<file path="src/rtl/writeback_unit_if.sv">
// Writeback bus: ALU result, long-latency result handshake, issue/decode
// hazard query and the register file write port.
interface writeback_unit_if #(
  parameter int unsigned DATA_WIDTH = 32,
  parameter int unsigned ADDR_WIDTH = 5
);
  logic                  alu_we_i;
  logic [ADDR_WIDTH-1:0] alu_rd_i;
  logic [DATA_WIDTH-1:0] alu_data_i;
  logic                  lsu_valid_i;
  logic                  lsu_ready_o;
  logic [ADDR_WIDTH-1:0] lsu_rd_i;
  logic [DATA_WIDTH-1:0] lsu_data_i;
  logic                  issue_valid_i;
  logic [ADDR_WIDTH-1:0] issue_rd_i;
  logic [ADDR_WIDTH-1:0] dec_rs1_i;
  logic [ADDR_WIDTH-1:0] dec_rs2_i;
  logic [ADDR_WIDTH-1:0] dec_rd_i;
  logic                  dec_rd_we_i;
  logic                  stall_o;
  logic                  we_o;
  logic [ADDR_WIDTH-1:0] wr_addr_o;
  logic [DATA_WIDTH-1:0] wr_data_o;

  // Pipeline side driving results and decode queries
  modport master (
    output alu_we_i, alu_rd_i, alu_data_i,
    output lsu_valid_i, lsu_rd_i, lsu_data_i,
    output issue_valid_i, issue_rd_i,
    output dec_rs1_i, dec_rs2_i, dec_rd_i, dec_rd_we_i,
    input  lsu_ready_o, stall_o, we_o, wr_addr_o, wr_data_o
  );

  // Writeback unit side
  modport slave (
    input  alu_we_i, alu_rd_i, alu_data_i,
    input  lsu_valid_i, lsu_rd_i, lsu_data_i,
    input  issue_valid_i, issue_rd_i,
    input  dec_rs1_i, dec_rs2_i, dec_rd_i, dec_rd_we_i,
    output lsu_ready_o, stall_o, we_o, wr_addr_o, wr_data_o
  );
endinterface

</file>
<file path="src/rtl/writeback_unit.sv">
// Writeback unit: ALU results write through with priority, long-latency
// results queue in a small FIFO and drain on free cycles. A busy scoreboard
// stalls decode on RAW/WAW hazards against outstanding long-latency ops.
// Optional performance counters are enabled with `define WB_PERF_EN.
module writeback_unit #(
  parameter int unsigned DATA_WIDTH = 32,
  parameter int unsigned ADDR_WIDTH = 5,
  parameter int unsigned REG_COUNT  = 32,
  parameter int unsigned BUF_DEPTH  = 2
) (
  input  logic             clk,
  input  logic             rst_n,
  writeback_unit_if.slave  bus
`ifdef WB_PERF_EN
  ,
  output logic [15:0]      perf_defer_o,
  output logic [15:0]      perf_stall_o
`endif
);

  localparam int unsigned PTR_W = (BUF_DEPTH > 1) ? $clog2(BUF_DEPTH) : 1;
  localparam int unsigned CNT_W = PTR_W + 1;
  localparam logic [CNT_W-1:0] CNT_FULL = CNT_W'(BUF_DEPTH);

  typedef struct packed {
    logic [ADDR_WIDTH-1:0] rd;
    logic [DATA_WIDTH-1:0] data;
  } wb_entry_t;

  wb_entry_t             mem_q [BUF_DEPTH];
  wb_entry_t             mem_d [BUF_DEPTH];
  logic [PTR_W-1:0]      wr_ptr_q, wr_ptr_d;
  logic [PTR_W-1:0]      rd_ptr_q, rd_ptr_d;
  logic [CNT_W-1:0]      count_q, count_d;
  logic [REG_COUNT-1:0]  busy_q, busy_d;

  logic      alu_fire_c;
  logic      ready_c;
  logic      push_c;
  logic      drain_c;
  logic      stall_c;
  logic      issue_fire_c;
  wb_entry_t head_c;

  // Handshake, drain and hazard decisions from registered state
  always_comb begin
    alu_fire_c   = bus.alu_we_i && (bus.alu_rd_i != '0);
    ready_c      = (count_q != CNT_FULL);
    push_c       = bus.lsu_valid_i && ready_c;
    drain_c      = !alu_fire_c && (count_q != '0);
    head_c       = mem_q[rd_ptr_q];
    stall_c      = busy_q[bus.dec_rs1_i] || busy_q[bus.dec_rs2_i] ||
                   (bus.dec_rd_we_i && busy_q[bus.dec_rd_i]);
    issue_fire_c = bus.issue_valid_i && !stall_c && (bus.issue_rd_i != '0);
  end

  assign bus.lsu_ready_o = ready_c;
  assign bus.stall_o     = stall_c;

  // Register file write port: ALU first, else FIFO head, quiet in reset
  always_comb begin
    bus.we_o      = 1'b0;
    bus.wr_addr_o = '0;
    bus.wr_data_o = '0;
    if (rst_n) begin
      if (alu_fire_c) begin
        bus.we_o      = 1'b1;
        bus.wr_addr_o = bus.alu_rd_i;
        bus.wr_data_o = bus.alu_data_i;
      end else if (drain_c && (head_c.rd != '0)) begin
        bus.we_o      = 1'b1;
        bus.wr_addr_o = head_c.rd;
        bus.wr_data_o = head_c.data;
      end
    end
  end

  // Next FIFO and scoreboard state; a set on the same register beats a clear
  always_comb begin
    mem_d    = mem_q;
    wr_ptr_d = wr_ptr_q;
    rd_ptr_d = rd_ptr_q;
    busy_d   = busy_q;
    if (push_c) begin
      mem_d[wr_ptr_q] = '{rd: bus.lsu_rd_i, data: bus.lsu_data_i};
      wr_ptr_d        = wr_ptr_q + PTR_W'(1);
    end
    if (drain_c) begin
      rd_ptr_d = rd_ptr_q + PTR_W'(1);
      if (head_c.rd != '0) begin
        busy_d[head_c.rd] = 1'b0;
      end
    end
    if (issue_fire_c) begin
      busy_d[bus.issue_rd_i] = 1'b1;
    end
    busy_d[0] = 1'b0;
    count_d   = count_q + CNT_W'(push_c) - CNT_W'(drain_c);
  end

  // FIFO and scoreboard registers
  always_ff @(posedge clk or negedge rst_n) begin
    if (!rst_n) begin
      for (int i = 0; i < int'(BUF_DEPTH); i++) begin
        mem_q[i] <= '0;
      end
      wr_ptr_q <= '0;
      rd_ptr_q <= '0;
      count_q  <= '0;
      busy_q   <= '0;
    end else begin
      mem_q    <= mem_d;
      wr_ptr_q <= wr_ptr_d;
      rd_ptr_q <= rd_ptr_d;
      count_q  <= count_d;
      busy_q   <= busy_d;
    end
  end

`ifdef WB_PERF_EN
  logic [15:0] perf_defer_q, perf_defer_d;
  logic [15:0] perf_stall_q, perf_stall_d;

  // Saturating counts of deferred drains and decode stall cycles
  always_comb begin
    perf_defer_d = perf_defer_q;
    perf_stall_d = perf_stall_q;
    if (alu_fire_c && (count_q != '0) && (perf_defer_q != 16'hFFFF)) begin
      perf_defer_d = perf_defer_q + 16'd1;
    end
    if (stall_c && (perf_stall_q != 16'hFFFF)) begin
      perf_stall_d = perf_stall_q + 16'd1;
    end
  end

  // Performance counter registers
  always_ff @(posedge clk or negedge rst_n) begin
    if (!rst_n) begin
      perf_defer_q <= '0;
      perf_stall_q <= '0;
    end else begin
      perf_defer_q <= perf_defer_d;
      perf_stall_q <= perf_stall_d;
    end
  end

  assign perf_defer_o = perf_defer_q;
  assign perf_stall_o = perf_stall_q;
`endif

endmodule

</file>
<file path="src/flat_wrapper.sv">
// flat-port wrapper written by rule: the top's interface ports become plain ports
module writeback_unit_flat 
#(
  parameter int unsigned DATA_WIDTH = 32,
  parameter int unsigned ADDR_WIDTH = 5,
  parameter int unsigned REG_COUNT  = 32,
  parameter int unsigned BUF_DEPTH  = 2
)
  (clk, rst_n, bus_alu_we_i, bus_alu_rd_i, bus_alu_data_i, bus_lsu_valid_i, bus_lsu_rd_i, bus_lsu_data_i, bus_issue_valid_i, bus_issue_rd_i, bus_dec_rs1_i, bus_dec_rs2_i, bus_dec_rd_i, bus_dec_rd_we_i, bus_lsu_ready_o, bus_stall_o, bus_we_o, bus_wr_addr_o, bus_wr_data_o);
  writeback_unit_if #(.DATA_WIDTH(DATA_WIDTH), .ADDR_WIDTH(ADDR_WIDTH)) bus_i ();
  input  logic clk;
  input  logic rst_n;
  input wire logic [$bits(bus_i.alu_we_i)-1:0] bus_alu_we_i;
  input wire logic [$bits(bus_i.alu_rd_i)-1:0] bus_alu_rd_i;
  input wire logic [$bits(bus_i.alu_data_i)-1:0] bus_alu_data_i;
  input wire logic [$bits(bus_i.lsu_valid_i)-1:0] bus_lsu_valid_i;
  input wire logic [$bits(bus_i.lsu_rd_i)-1:0] bus_lsu_rd_i;
  input wire logic [$bits(bus_i.lsu_data_i)-1:0] bus_lsu_data_i;
  input wire logic [$bits(bus_i.issue_valid_i)-1:0] bus_issue_valid_i;
  input wire logic [$bits(bus_i.issue_rd_i)-1:0] bus_issue_rd_i;
  input wire logic [$bits(bus_i.dec_rs1_i)-1:0] bus_dec_rs1_i;
  input wire logic [$bits(bus_i.dec_rs2_i)-1:0] bus_dec_rs2_i;
  input wire logic [$bits(bus_i.dec_rd_i)-1:0] bus_dec_rd_i;
  input wire logic [$bits(bus_i.dec_rd_we_i)-1:0] bus_dec_rd_we_i;
  output wire logic [$bits(bus_i.lsu_ready_o)-1:0] bus_lsu_ready_o;
  output wire logic [$bits(bus_i.stall_o)-1:0] bus_stall_o;
  output wire logic [$bits(bus_i.we_o)-1:0] bus_we_o;
  output wire logic [$bits(bus_i.wr_addr_o)-1:0] bus_wr_addr_o;
  output wire logic [$bits(bus_i.wr_data_o)-1:0] bus_wr_data_o;
  assign bus_i.alu_we_i = bus_alu_we_i;
  assign bus_i.alu_rd_i = bus_alu_rd_i;
  assign bus_i.alu_data_i = bus_alu_data_i;
  assign bus_i.lsu_valid_i = bus_lsu_valid_i;
  assign bus_i.lsu_rd_i = bus_lsu_rd_i;
  assign bus_i.lsu_data_i = bus_lsu_data_i;
  assign bus_i.issue_valid_i = bus_issue_valid_i;
  assign bus_i.issue_rd_i = bus_issue_rd_i;
  assign bus_i.dec_rs1_i = bus_dec_rs1_i;
  assign bus_i.dec_rs2_i = bus_dec_rs2_i;
  assign bus_i.dec_rd_i = bus_dec_rd_i;
  assign bus_i.dec_rd_we_i = bus_dec_rd_we_i;
  assign bus_lsu_ready_o = bus_i.lsu_ready_o;
  assign bus_stall_o = bus_i.stall_o;
  assign bus_we_o = bus_i.we_o;
  assign bus_wr_addr_o = bus_i.wr_addr_o;
  assign bus_wr_data_o = bus_i.wr_data_o;
  writeback_unit #(.DATA_WIDTH(DATA_WIDTH), .ADDR_WIDTH(ADDR_WIDTH), .REG_COUNT(REG_COUNT), .BUF_DEPTH(BUF_DEPTH)) u_core (.clk(clk), .rst_n(rst_n), .bus(bus_i));
endmodule
</file>
<file path="config.mk">
export PLATFORM = asap7
export DESIGN_NAME = writeback_unit_flat
export DESIGN_NICKNAME = d
export VERILOG_FILES = /design/src/rtl/writeback_unit_if.sv /design/src/rtl/writeback_unit.sv /design/src/flat_wrapper.sv
export SDC_FILE = /design/constraint.sdc
export NUM_CORES = 1
export LEC_CHECK = 0
export ABC_CLOCK_PERIOD_IN_PS = 790
export BUFFER_PORTS_ARGS = -buffer_cell BUFx2_ASAP7_75t_R
export CORE_MARGIN = 1
export CORE_UTILIZATION = 60
export CORNER = TC
export CTS_BUF_LIST = BUFx16f_ASAP7_75t_R
export CTS_CLUSTER_DIAMETER = 30
export DETAILED_ROUTE_END_ITERATION = 8
export PLACE_DENSITY_LB_ADDON = 0.25
export SLEW_MARGIN = 15
export SYNTH_ARGS = -nofsm -noshare
export SYNTH_HDL_FRONTEND = slang
export SYNTH_SLANG_ARGS = --single-unit
</file>
<file path="constraint.sdc">
# times in ps, capacitances in fF
create_clock -name clk -period 790 [get_ports clk]
set_clock_uncertainty 20 [all_clocks]
set_input_delay 158 -clock clk [delete_from_list [all_inputs] [get_ports clk]]
set_output_delay 158 -clock clk [all_outputs]
set_load 5 [all_outputs]
</file>
======== Yosys cells after proc, flatten, opt, wreduce, memory -nomap -nowiden ========
Cells that the tools add are included.
word-level totals
  output and inout bits ................... 40
  word-level logic and storage cells ...... 74
  bits of input ports ..................... 100
  bits in registers ....................... 109
cells by class
  $lt $le $gt $ge ......................... 10
  equal/unequal tests ..................... 1
  bitwise logic cells ..................... 5
  multiplexer cells ....................... 28
  reduce and logical (&&, ||, !) cells .... 18
  $add $sub $neg .......................... 4
operator list
  kind                 number
  $mux 32              6
  $mux 37              4
  $bwmux 74            1
  $demux 37 s1         1
  $and 32x32->32       1
  $not 32->32          1
  $or 32x32->32        1
  $lt 5x6->1 const B   5
  $bmux 1 s5           3
  $mux 5               3
  $reduce_bool 5->1    3
  $demux 1 s5          2
  $ge 5x1->1 const B   2
  $logic_and 1x1->1    10
  $mux 1               8
  $ge 2x2->1 const B   2
  $not 1->2            2
  $add 1x1->1 const B  2
  $add 2x1->2          1
  $logic_not 1->1      2
  $logic_or 1x1->1     2
  $lt 2x1->1 const B   1
  $ne 2x2->1 const B   1
  $reduce_bool 2->1    1
  $sub 2x1->2          1

======== Logic depth before layout (Yosys ltp) ========
Gate-level depths: netlist of run 1.
  depth in word-level cells ............... 14
  gate-level depth with buffers ........... 10
  depth with buffers taken out ............ 7

======== Least setup slack after synthesis of run 1 ========
Ideal clock, no wire load.
  path kind ............................... input -> output
  start ................................... in bus_dec_rd_i[1]
  end ..................................... out bus_stall_o
  data arrival time ....................... 404.5 ps
  data required time ...................... 612.0 ps
  stages on the path ...................... 9
  path slack .............................. 207.5 ps
  buffers on the path ..................... 3
  cell sequence ........................... BUFx3 > BUFx3 > NAND2x1 > OA211x2 > OA211x2 > OR4x1 > AOI21x1 > BUFx3 > NAND2x1
between the ends
  longest elaborated chain between the ends .. 4
ends and longest elaborated chain
  element                       RTL line              source
  start, declared               flat_wrapper.sv:23    input wire logic [$bits(bus_i.dec_rd_i)-1:0] bus_dec_rd_i;
  $bmux 1 s5                    writeback_unit.sv:53  (bus.dec_rd_we_i && busy_q[bus.dec_rd_i]);
  $mux 1 (not written as such)  writeback_unit.sv:53
  $logic_and 1x1->1             writeback_unit.sv:53
  $logic_or 1x1->1              writeback_unit.sv:52  stall_c = busy_q[bus.dec_rs1_i] || busy_q[bus.dec_rs2_i] ||
  end, declared                 flat_wrapper.sv:26    output wire logic [$bits(bus_i.stall_o)-1:0] bus_stall_o;
Every way passes these cells. The select of a mux whose other input is x is not followed.

======== Final worst setup path of run 1 ========
  start ................................... reg u_core.rd_ptr_q
  end ..................................... out bus_wr_data_o[10]
between the ends
  longest elaborated chain between the ends .. 9
ends and longest elaborated chain
  element                                         RTL line               source
  start, declared                                 writeback_unit.sv:33   logic [PTR_W-1:0] rd_ptr_q, rd_ptr_d;
  start signal, assigned                          writeback_unit.sv:114  rd_ptr_q <= rd_ptr_d;
  $not 1->2 (not written as such) (*)             writeback_unit.sv:51   head_c = mem_q[rd_ptr_q];
  $mux 37 (not written as such) (*) (3 in a row)  writeback_unit.sv:51
  $reduce_bool 5->1                               writeback_unit.sv:70   end else if (drain_c && (head_c.rd != '0)) begin
  $logic_and 1x1->1                               writeback_unit.sv:70
  $mux 32 (*)                                     writeback_unit.sv:70
  $mux 32 (*)                                     writeback_unit.sv:66   if (alu_fire_c) begin
  $mux 32 (*)                                     writeback_unit.sv:65   if (rst_n) begin
  end, declared                                   flat_wrapper.sv:29     output wire logic [$bits(bus_i.wr_data_o)-1:0] bus_wr_data_o;
Mark *: on every way between the ends. The rest lies on a longest branch, timed or not. The select of a mux whose other input is x is not followed.

==> results of run 1 <==
-- sequential cells by signal, summed over array words and instances (netlist names) --
name,flops
u_core.rd_ptr_q,1
u_core.wr_ptr_q,1
u_core.mem_q,74
u_core.busy_q,31
u_core.count_q,2
-- placed cells by master (no fill, tap or decap), types with 2 or more instances in the layout --
master,instances
AND2x2,53
AND3x1,28
AND4x1,16
AND5x1,15
AO21x1,83
AO21x2,25
AO221x1,2
AO22x1,4
AO32x1,36
AOI21x1,37
BUFx16f,9
BUFx2,138
BUFx3,10
DFFASRHQNx1,109
INVx1,49
INVx2,2
INVx3,2
NAND2x1,119
NOR2x1,81
OA211x2,41
OA21x2,16
OAI21x1,3
OR3x1,5
OR4x1,11
TIEHIx1,109
XNOR2x2,2
-- cell usage after synthesis, drive strengths merged --
master	number
AO22	4
INV	51
AND2	53
AO21	108
AOI22	1
DFFASRHQN	109
OR3	5
OAI21	3
NOR2	81
AND5	15
TIEHI	1
AND4	16
AO221	2
XNOR2	2
AOI21	37
NAND2	119
OA211	41
OA21	16
OR4	11
AOI211	1
AO32	36
AND3	28
BUF	63
-- where the power goes --
group	internal, mW	switching [mW]
sequential	0.279	0.0888
combinational	0.204	0.230
clock	0.0829	0.0656
-- worst max-delay path by stage --
stage / startpoint / to / depth (start not counted)
after floorplan: bus_dec_rd_i[1] / bus_stall_o / 9
after global placement: bus_alu_rd_i[0] / bus_wr_data_o[15] / 8
after detailed placement: bus_alu_rd_i[0] / bus_wr_data_o[10] / 8
after CTS: u_core.rd_ptr_q / bus_wr_data_o[10] / 8
after global routing: u_core.rd_ptr_q / bus_wr_data_o[6] / 8
final: u_core.rd_ptr_q / bus_wr_data_o[10] / 8
-- cells by family (layout without fill, tap and decap cells) --
group,count (synthesis),after routing,share of synthesized area
compound gates,249,249,0.249
simple gates,328,328,0.281
xor+xnor,2,2,0.00305
buf+inv,114,215,0.0736
other cells,1,109,0.000416
flops,109,109,0.393
-- cell type report --
cell class / instances / area share
clock inverter: 6 / 0.00823
multi-input combinational: 579 / 0.459
inverter: 51 / 0.0187
tie: 109 / 0.0390
clock buffer: 9 / 0.0236
timing repair buffer: 149 / 0.0903
sequential: 109 / 0.338
tap: 96 / 0.0229
-- worst max-delay path: stages, from the launching register on --
cell and delay (ps):
DFFASRHQNx1 130, INVx2 52, AO21x1 45, AND3x1 38
NAND2x1 17, AND2x2 59, AO32x1 44, AND2x2 21
BUFx2 28
-- through the flow --
step	setup slack, ps	hold WS (ps)	instances	total power [mW]
finish	110	39.3	1108	0.950
global route	93.9	42.9	1108	0.982
CTS	119	39.5	1108	0.948
detailed placement	163	39.3	1093	0.799
global placement	165	39.2	1093	0.794
floorplan	207	36.8	911	0.739
-- metal layers --
metal / GRT usage / up-vias / share of wire
M7: 0 / - / 0
M4: 0.0407 / 111 / 0.14
M1: - / 3101 / -
M5: 0.0454 / 0 / 0.055
M2: 0.274 / 4380 / 0.34
M3: 0.225 / 669 / 0.47
M6: 0 / 0 / 0
==> impl_metrics.yaml, run 1 <==
run_status:
  status: "finished, final reports clean"
setup_path:
  timing.rr.start: "u_core.rd_ptr_q"
  crit_fanout: 33
  start_kind: "flop"
  r2r_cells: 7
  r2r_end: "u_core.busy_q[27]"
  r2r_slack_ps: 394
  end_kind: "output pin"
  worstSetupPathType: "reg2out"
  critical_path_required_ps: 612
  cp.arrival_ps: 502
hold_path:
  hp-class: "reg2reg"
  hp-start: "u_core.mem_q[31]"
  hold_depth: 1
  hold_end: "u_core.mem_q[31]"
drt:
  drc_errors: 0
  drt-total-wl_um: 2260
  vias: 8261
  routedWlPerCell_um: 2.04
  antenna_left: 0
  m4WireLength_um: 310
  drt_pre_antenna_iters: 4
  m3_length_um: 1060
  drt_iter0_drc: 317
  wirelength_m2_um: 759
  viasPerCell: 7.46
cts:
  post_cts_resized: 0
  cts_buffers: 9
  cts_buffer_depth: 2
  path_clk_slew_ps: 14
  cts_sinks: 109
  cts_setup_buffers: 0
  clockRootBuffer: "BUFx16f"
  cts_tree: "done"
  h-tree-depth: 3
  clk_latency_ps: 50
  ctsHoldBuffers: 0
pwr:
  ir_worst_vdd_mv: 2.46
  p_leak_nw: 79.2
  powerDensity_mw_per_mm2: 7780
timing:
  tightest_slew_ps: 259
  fin_crit_ps: 680
  final_max_slew_viol_count: 0
  setup_tns_ps: 0
  final_hold_viol_count: 0
  slew_headroom: 0.192
  post-route-period-util: 0.861
  rsz0062_at_grt: "false"
  setup_viol: 0
  fmax_mhz: 1470
placement:
  dp_hpwl_um: 1680
  dpl-instance-area_um2: 118
  port_buffers: 139
  routabilityCongestion: 0.611
yosys:
  ys_seq_area_frac: 0.393
  yosys.area.top_type_share: 0.393
  synth_area_um2: 105
  synthCells: 803
  synth_largest_area_cell: "DFFASRHQNx1"
  avgSynthCellArea_um2: 0.131
  ys_top_cells_by_area: "DFFASRHQNx1 39%, NAND2x1 9.9%, AO21x1 6.9%"
  synth_warnings: 1
  ys_seq_elements: 109
  yosysUniqueCellTypes: 30
layout:
  seq_area_um2: 41.3
  nets: 1108
  multi_input_area_um2: 56.1
  drive_gt1_frac: 0.299
  final_core_util: 0.716
  num_antenna_cells: 0
  fin_area_um2: 122
  nFillCells: 899
  area_growth_pct: 16.2
floorplan:
  row_count: 48
  design.core.area_um2: 171
  initial_utilization: 0.616
  die_area_um2: 232
  fp.dieW_um: 15.2
  io_pins: 140
  dieHeight_um: 15.2
global_route:
  grt_max_degree: 89
  grt_pass1_vias: 7543
  globalRouteTotalUtil: 0.119
  grt_pass1_wl_um: 3610
  overflow: 0
flow_run:
  drv_cap: 0
No activity file was read; power rests on OpenSTA's default activity.
==> inputs of run 2 (changes only) <==
--- a/config.mk
+++ b/config.mk
@@ -13,8 +13,9 @@
 export CTS_BUF_LIST = BUFx16f_ASAP7_75t_R
 export CTS_CLUSTER_DIAMETER = 30
 export DETAILED_ROUTE_END_ITERATION = 8
+export GPL_TIMING_DRIVEN = 0
 export PLACE_DENSITY_LB_ADDON = 0.25
-export SLEW_MARGIN = 15
+export SLEW_MARGIN = 20
 export SYNTH_ARGS = -nofsm -noshare
 export SYNTH_HDL_FRONTEND = slang
 export SYNTH_SLANG_ARGS = --single-unit
==> run 2 against run 1 <==
Die area unchanged. Wire length increased by 8.8%. Combinational power increased by 5.8%. Worst hold slack improved by 0.30 ps. Total power increased by 2.1%.
==> impl_metrics.yaml, run 2 (synthesis gave the netlist of run 1 again) <==
floorplan:
  initial_utilization: 0.616
  dieHeight_um: 15.2
  row_count: 48
  die_area_um2: 232
  fp.dieW_um: 15.2
  io_pins: 140
  design.core.area_um2: 171
global_route:
  grt_pass1_wl_um: 3850
  grt_pass1_vias: 7998
  globalRouteTotalUtil: 0.130
  m3_usage: 0.276
  grt-busiest-layer: "M2"
  grt_max_degree: 34
  use_m4: 0.0345
  grtUsagem2: 0.277
  overflow: 0
setup_path:
  r2r_cells: 8
  path_common_cell: "BUFx2"
  start_kind: "input pin"
  cpPeakStageDelay_ps: 42
  r2r_end: "u_core.busy_q[27]"
  r2r_slack_ps: 427
  crit_chain: "BUFx2 > BUFx2 > INVx2 > OA211x2 > OR3x1 > AND3x1 > OR4x1 > AOI21x1 > BUFx3 > NAND2x1 > BUFx2"
  timing.rr.start: "u_core.busy_q[11]"
  cp.arrival_ps: 461
  crit_buf_inv: 5
  end_kind: "output pin"
  critical_path_required_ps: 612
  worstSetupPathType: "in2out"
  crit_fanout: 10
  cp_top_family: "buffers and inverters"
  cp_slowest_cell: "OA211x2"
drt:
  vias: 8617
  drc_errors: 0
  drt_pre_antenna_iters: 4
  routedWlPerCell_um: 2.12
  viasPerCell: 7.44
  drt_iter0_drc: 237
  antenna_left: 0
  drt-total-wl_um: 2460
timing:
  setup_viol: 0
  final_max_slew_viol_count: 0
  tightest_slew_ps: 64.7
  setup_tns_ps: 0
  fmax_mhz: 1560
  hold_ws_ps: 39.6
  rsz0062_at_grt: "false"
  fin_crit_ps: 639
  final_hold_viol_count: 0
  slew_headroom: 0.798
  post-route-period-util: 0.809
placement:
  dp.cells: 1142
  routabilityCongestion: 0.616
  port_buffers: 132
  dp_hpwl_um: 1970
cts:
  clockRootBuffer: "BUFx16f"
  cts_buffer_depth: 2
  cts_sinks: 109
  cts_tree: "done"
  cts_buffers: 9
  post_cts_resized: 0
  path_clk_slew_ps: 13
  cts_setup_buffers: 0
  clk_latency_ps: 50
  h-tree-depth: 3
  ctsHoldBuffers: 0
hold_path:
  hold_depth: 1
  hp-start: "u_core.mem_q[31]"
  hold_end: "u_core.mem_q[31]"
  hp-class: "reg2reg"
layout:
  num_antenna_cells: 0
  final_cell_count_no_fill: 1158
  largest_reg_flops: 74
  drive_gt1_frac: 0.331
  reg_top3: "u_core.mem_q: 74 flops, u_core.busy_q: 31 flops, u_core.count_q: 2 flops"
  area_growth_pct: 20.8
  layout_common_cells: "180 x BUFx2, 119 x NAND2x1, 109 x DFFASRHQNx1, 109 x TIEHIx1, 83 x AO21x1"
  nFillCells: 887
  final_core_util: 0.744
  final_common_cell: "BUFx2"
  largest-register: "u_core.mem_q"
  nets: 1157
pwr:
  ir_worst_vdd_mv: 2.66
  powerDensity_mw_per_mm2: 7640
  p_leak_nw: 85.6
run_status:
  status: "finished, final reports clean"
flow_run:
  drv_cap: 0
[run 2: cell types whose count changed in the layout (fill, tap and decap cells not counted), sizes merged]
cell,change
BUF,+49
CKINVDC,-1
INV,+2
[run 2: power breakdown]
part / leakage, nW / internal, mW / total [mW] / switching, mW
Clock: 5.34 / 0.0830 / 0.150 / 0.0667
Sequential: 19.2 / 0.279 / 0.362 / 0.0827
Combinational: 61.0 / 0.215 / 0.459 / 0.244
[run 2: area by class of cell]
class / count / area (µm²) / area share
multi-input cells: 579 / 56.1 / 0.441
plain buffers: 63 / 5.47 / 0.0430
tie cells: 109 / 4.77 / 0.0375
inverters: 51 / 2.27 / 0.0179
clock inverters: 7 / 0.846 / 0.00666
repair buffers: 135 / 10.6 / 0.0835
well taps: 96 / 2.80 / 0.0220
flip-flops and latches: 109 / 41.3 / 0.325
clock buffers: 9 / 2.89 / 0.0227
[run 2: per-stage QoR]
stage	setup WS, ps	total power, mW	instance area (µm²)
6_report	151	0.971	127
5_1_grt	139	1.00	127
3_5_place_dp	151	0.817	123
4_1_cts	150	0.966	127
3_3_place_gp	63.9	0.809	122
2_1_floorplan	207	0.739	110
[run 2: worst max-delay path by stage]
stage	start	slack (ps)	cells past startpoint	endpoint
4_1_cts	bus_dec_rd_i[0]	150	11	bus_stall_o
2_1_floorplan	bus_dec_rd_i[1]	207	9	bus_stall_o
3_5_place_dp	bus_dec_rd_i[0]	151	11	bus_stall_o
6_report	bus_dec_rd_i[0]	151	11	bus_stall_o
5_1_grt	bus_dec_rd_i[0]	139	11	bus_stall_o
3_3_place_gp	rst_n	64	5	bus_wr_data_o[12]
[run 2: layer usage]
metal	wire length (µm)	up-vias
M1	-	3200
M2	767	4589
M3	1270	712
M4	302	114
M5	118	2
M6	0	0
M7	0	-
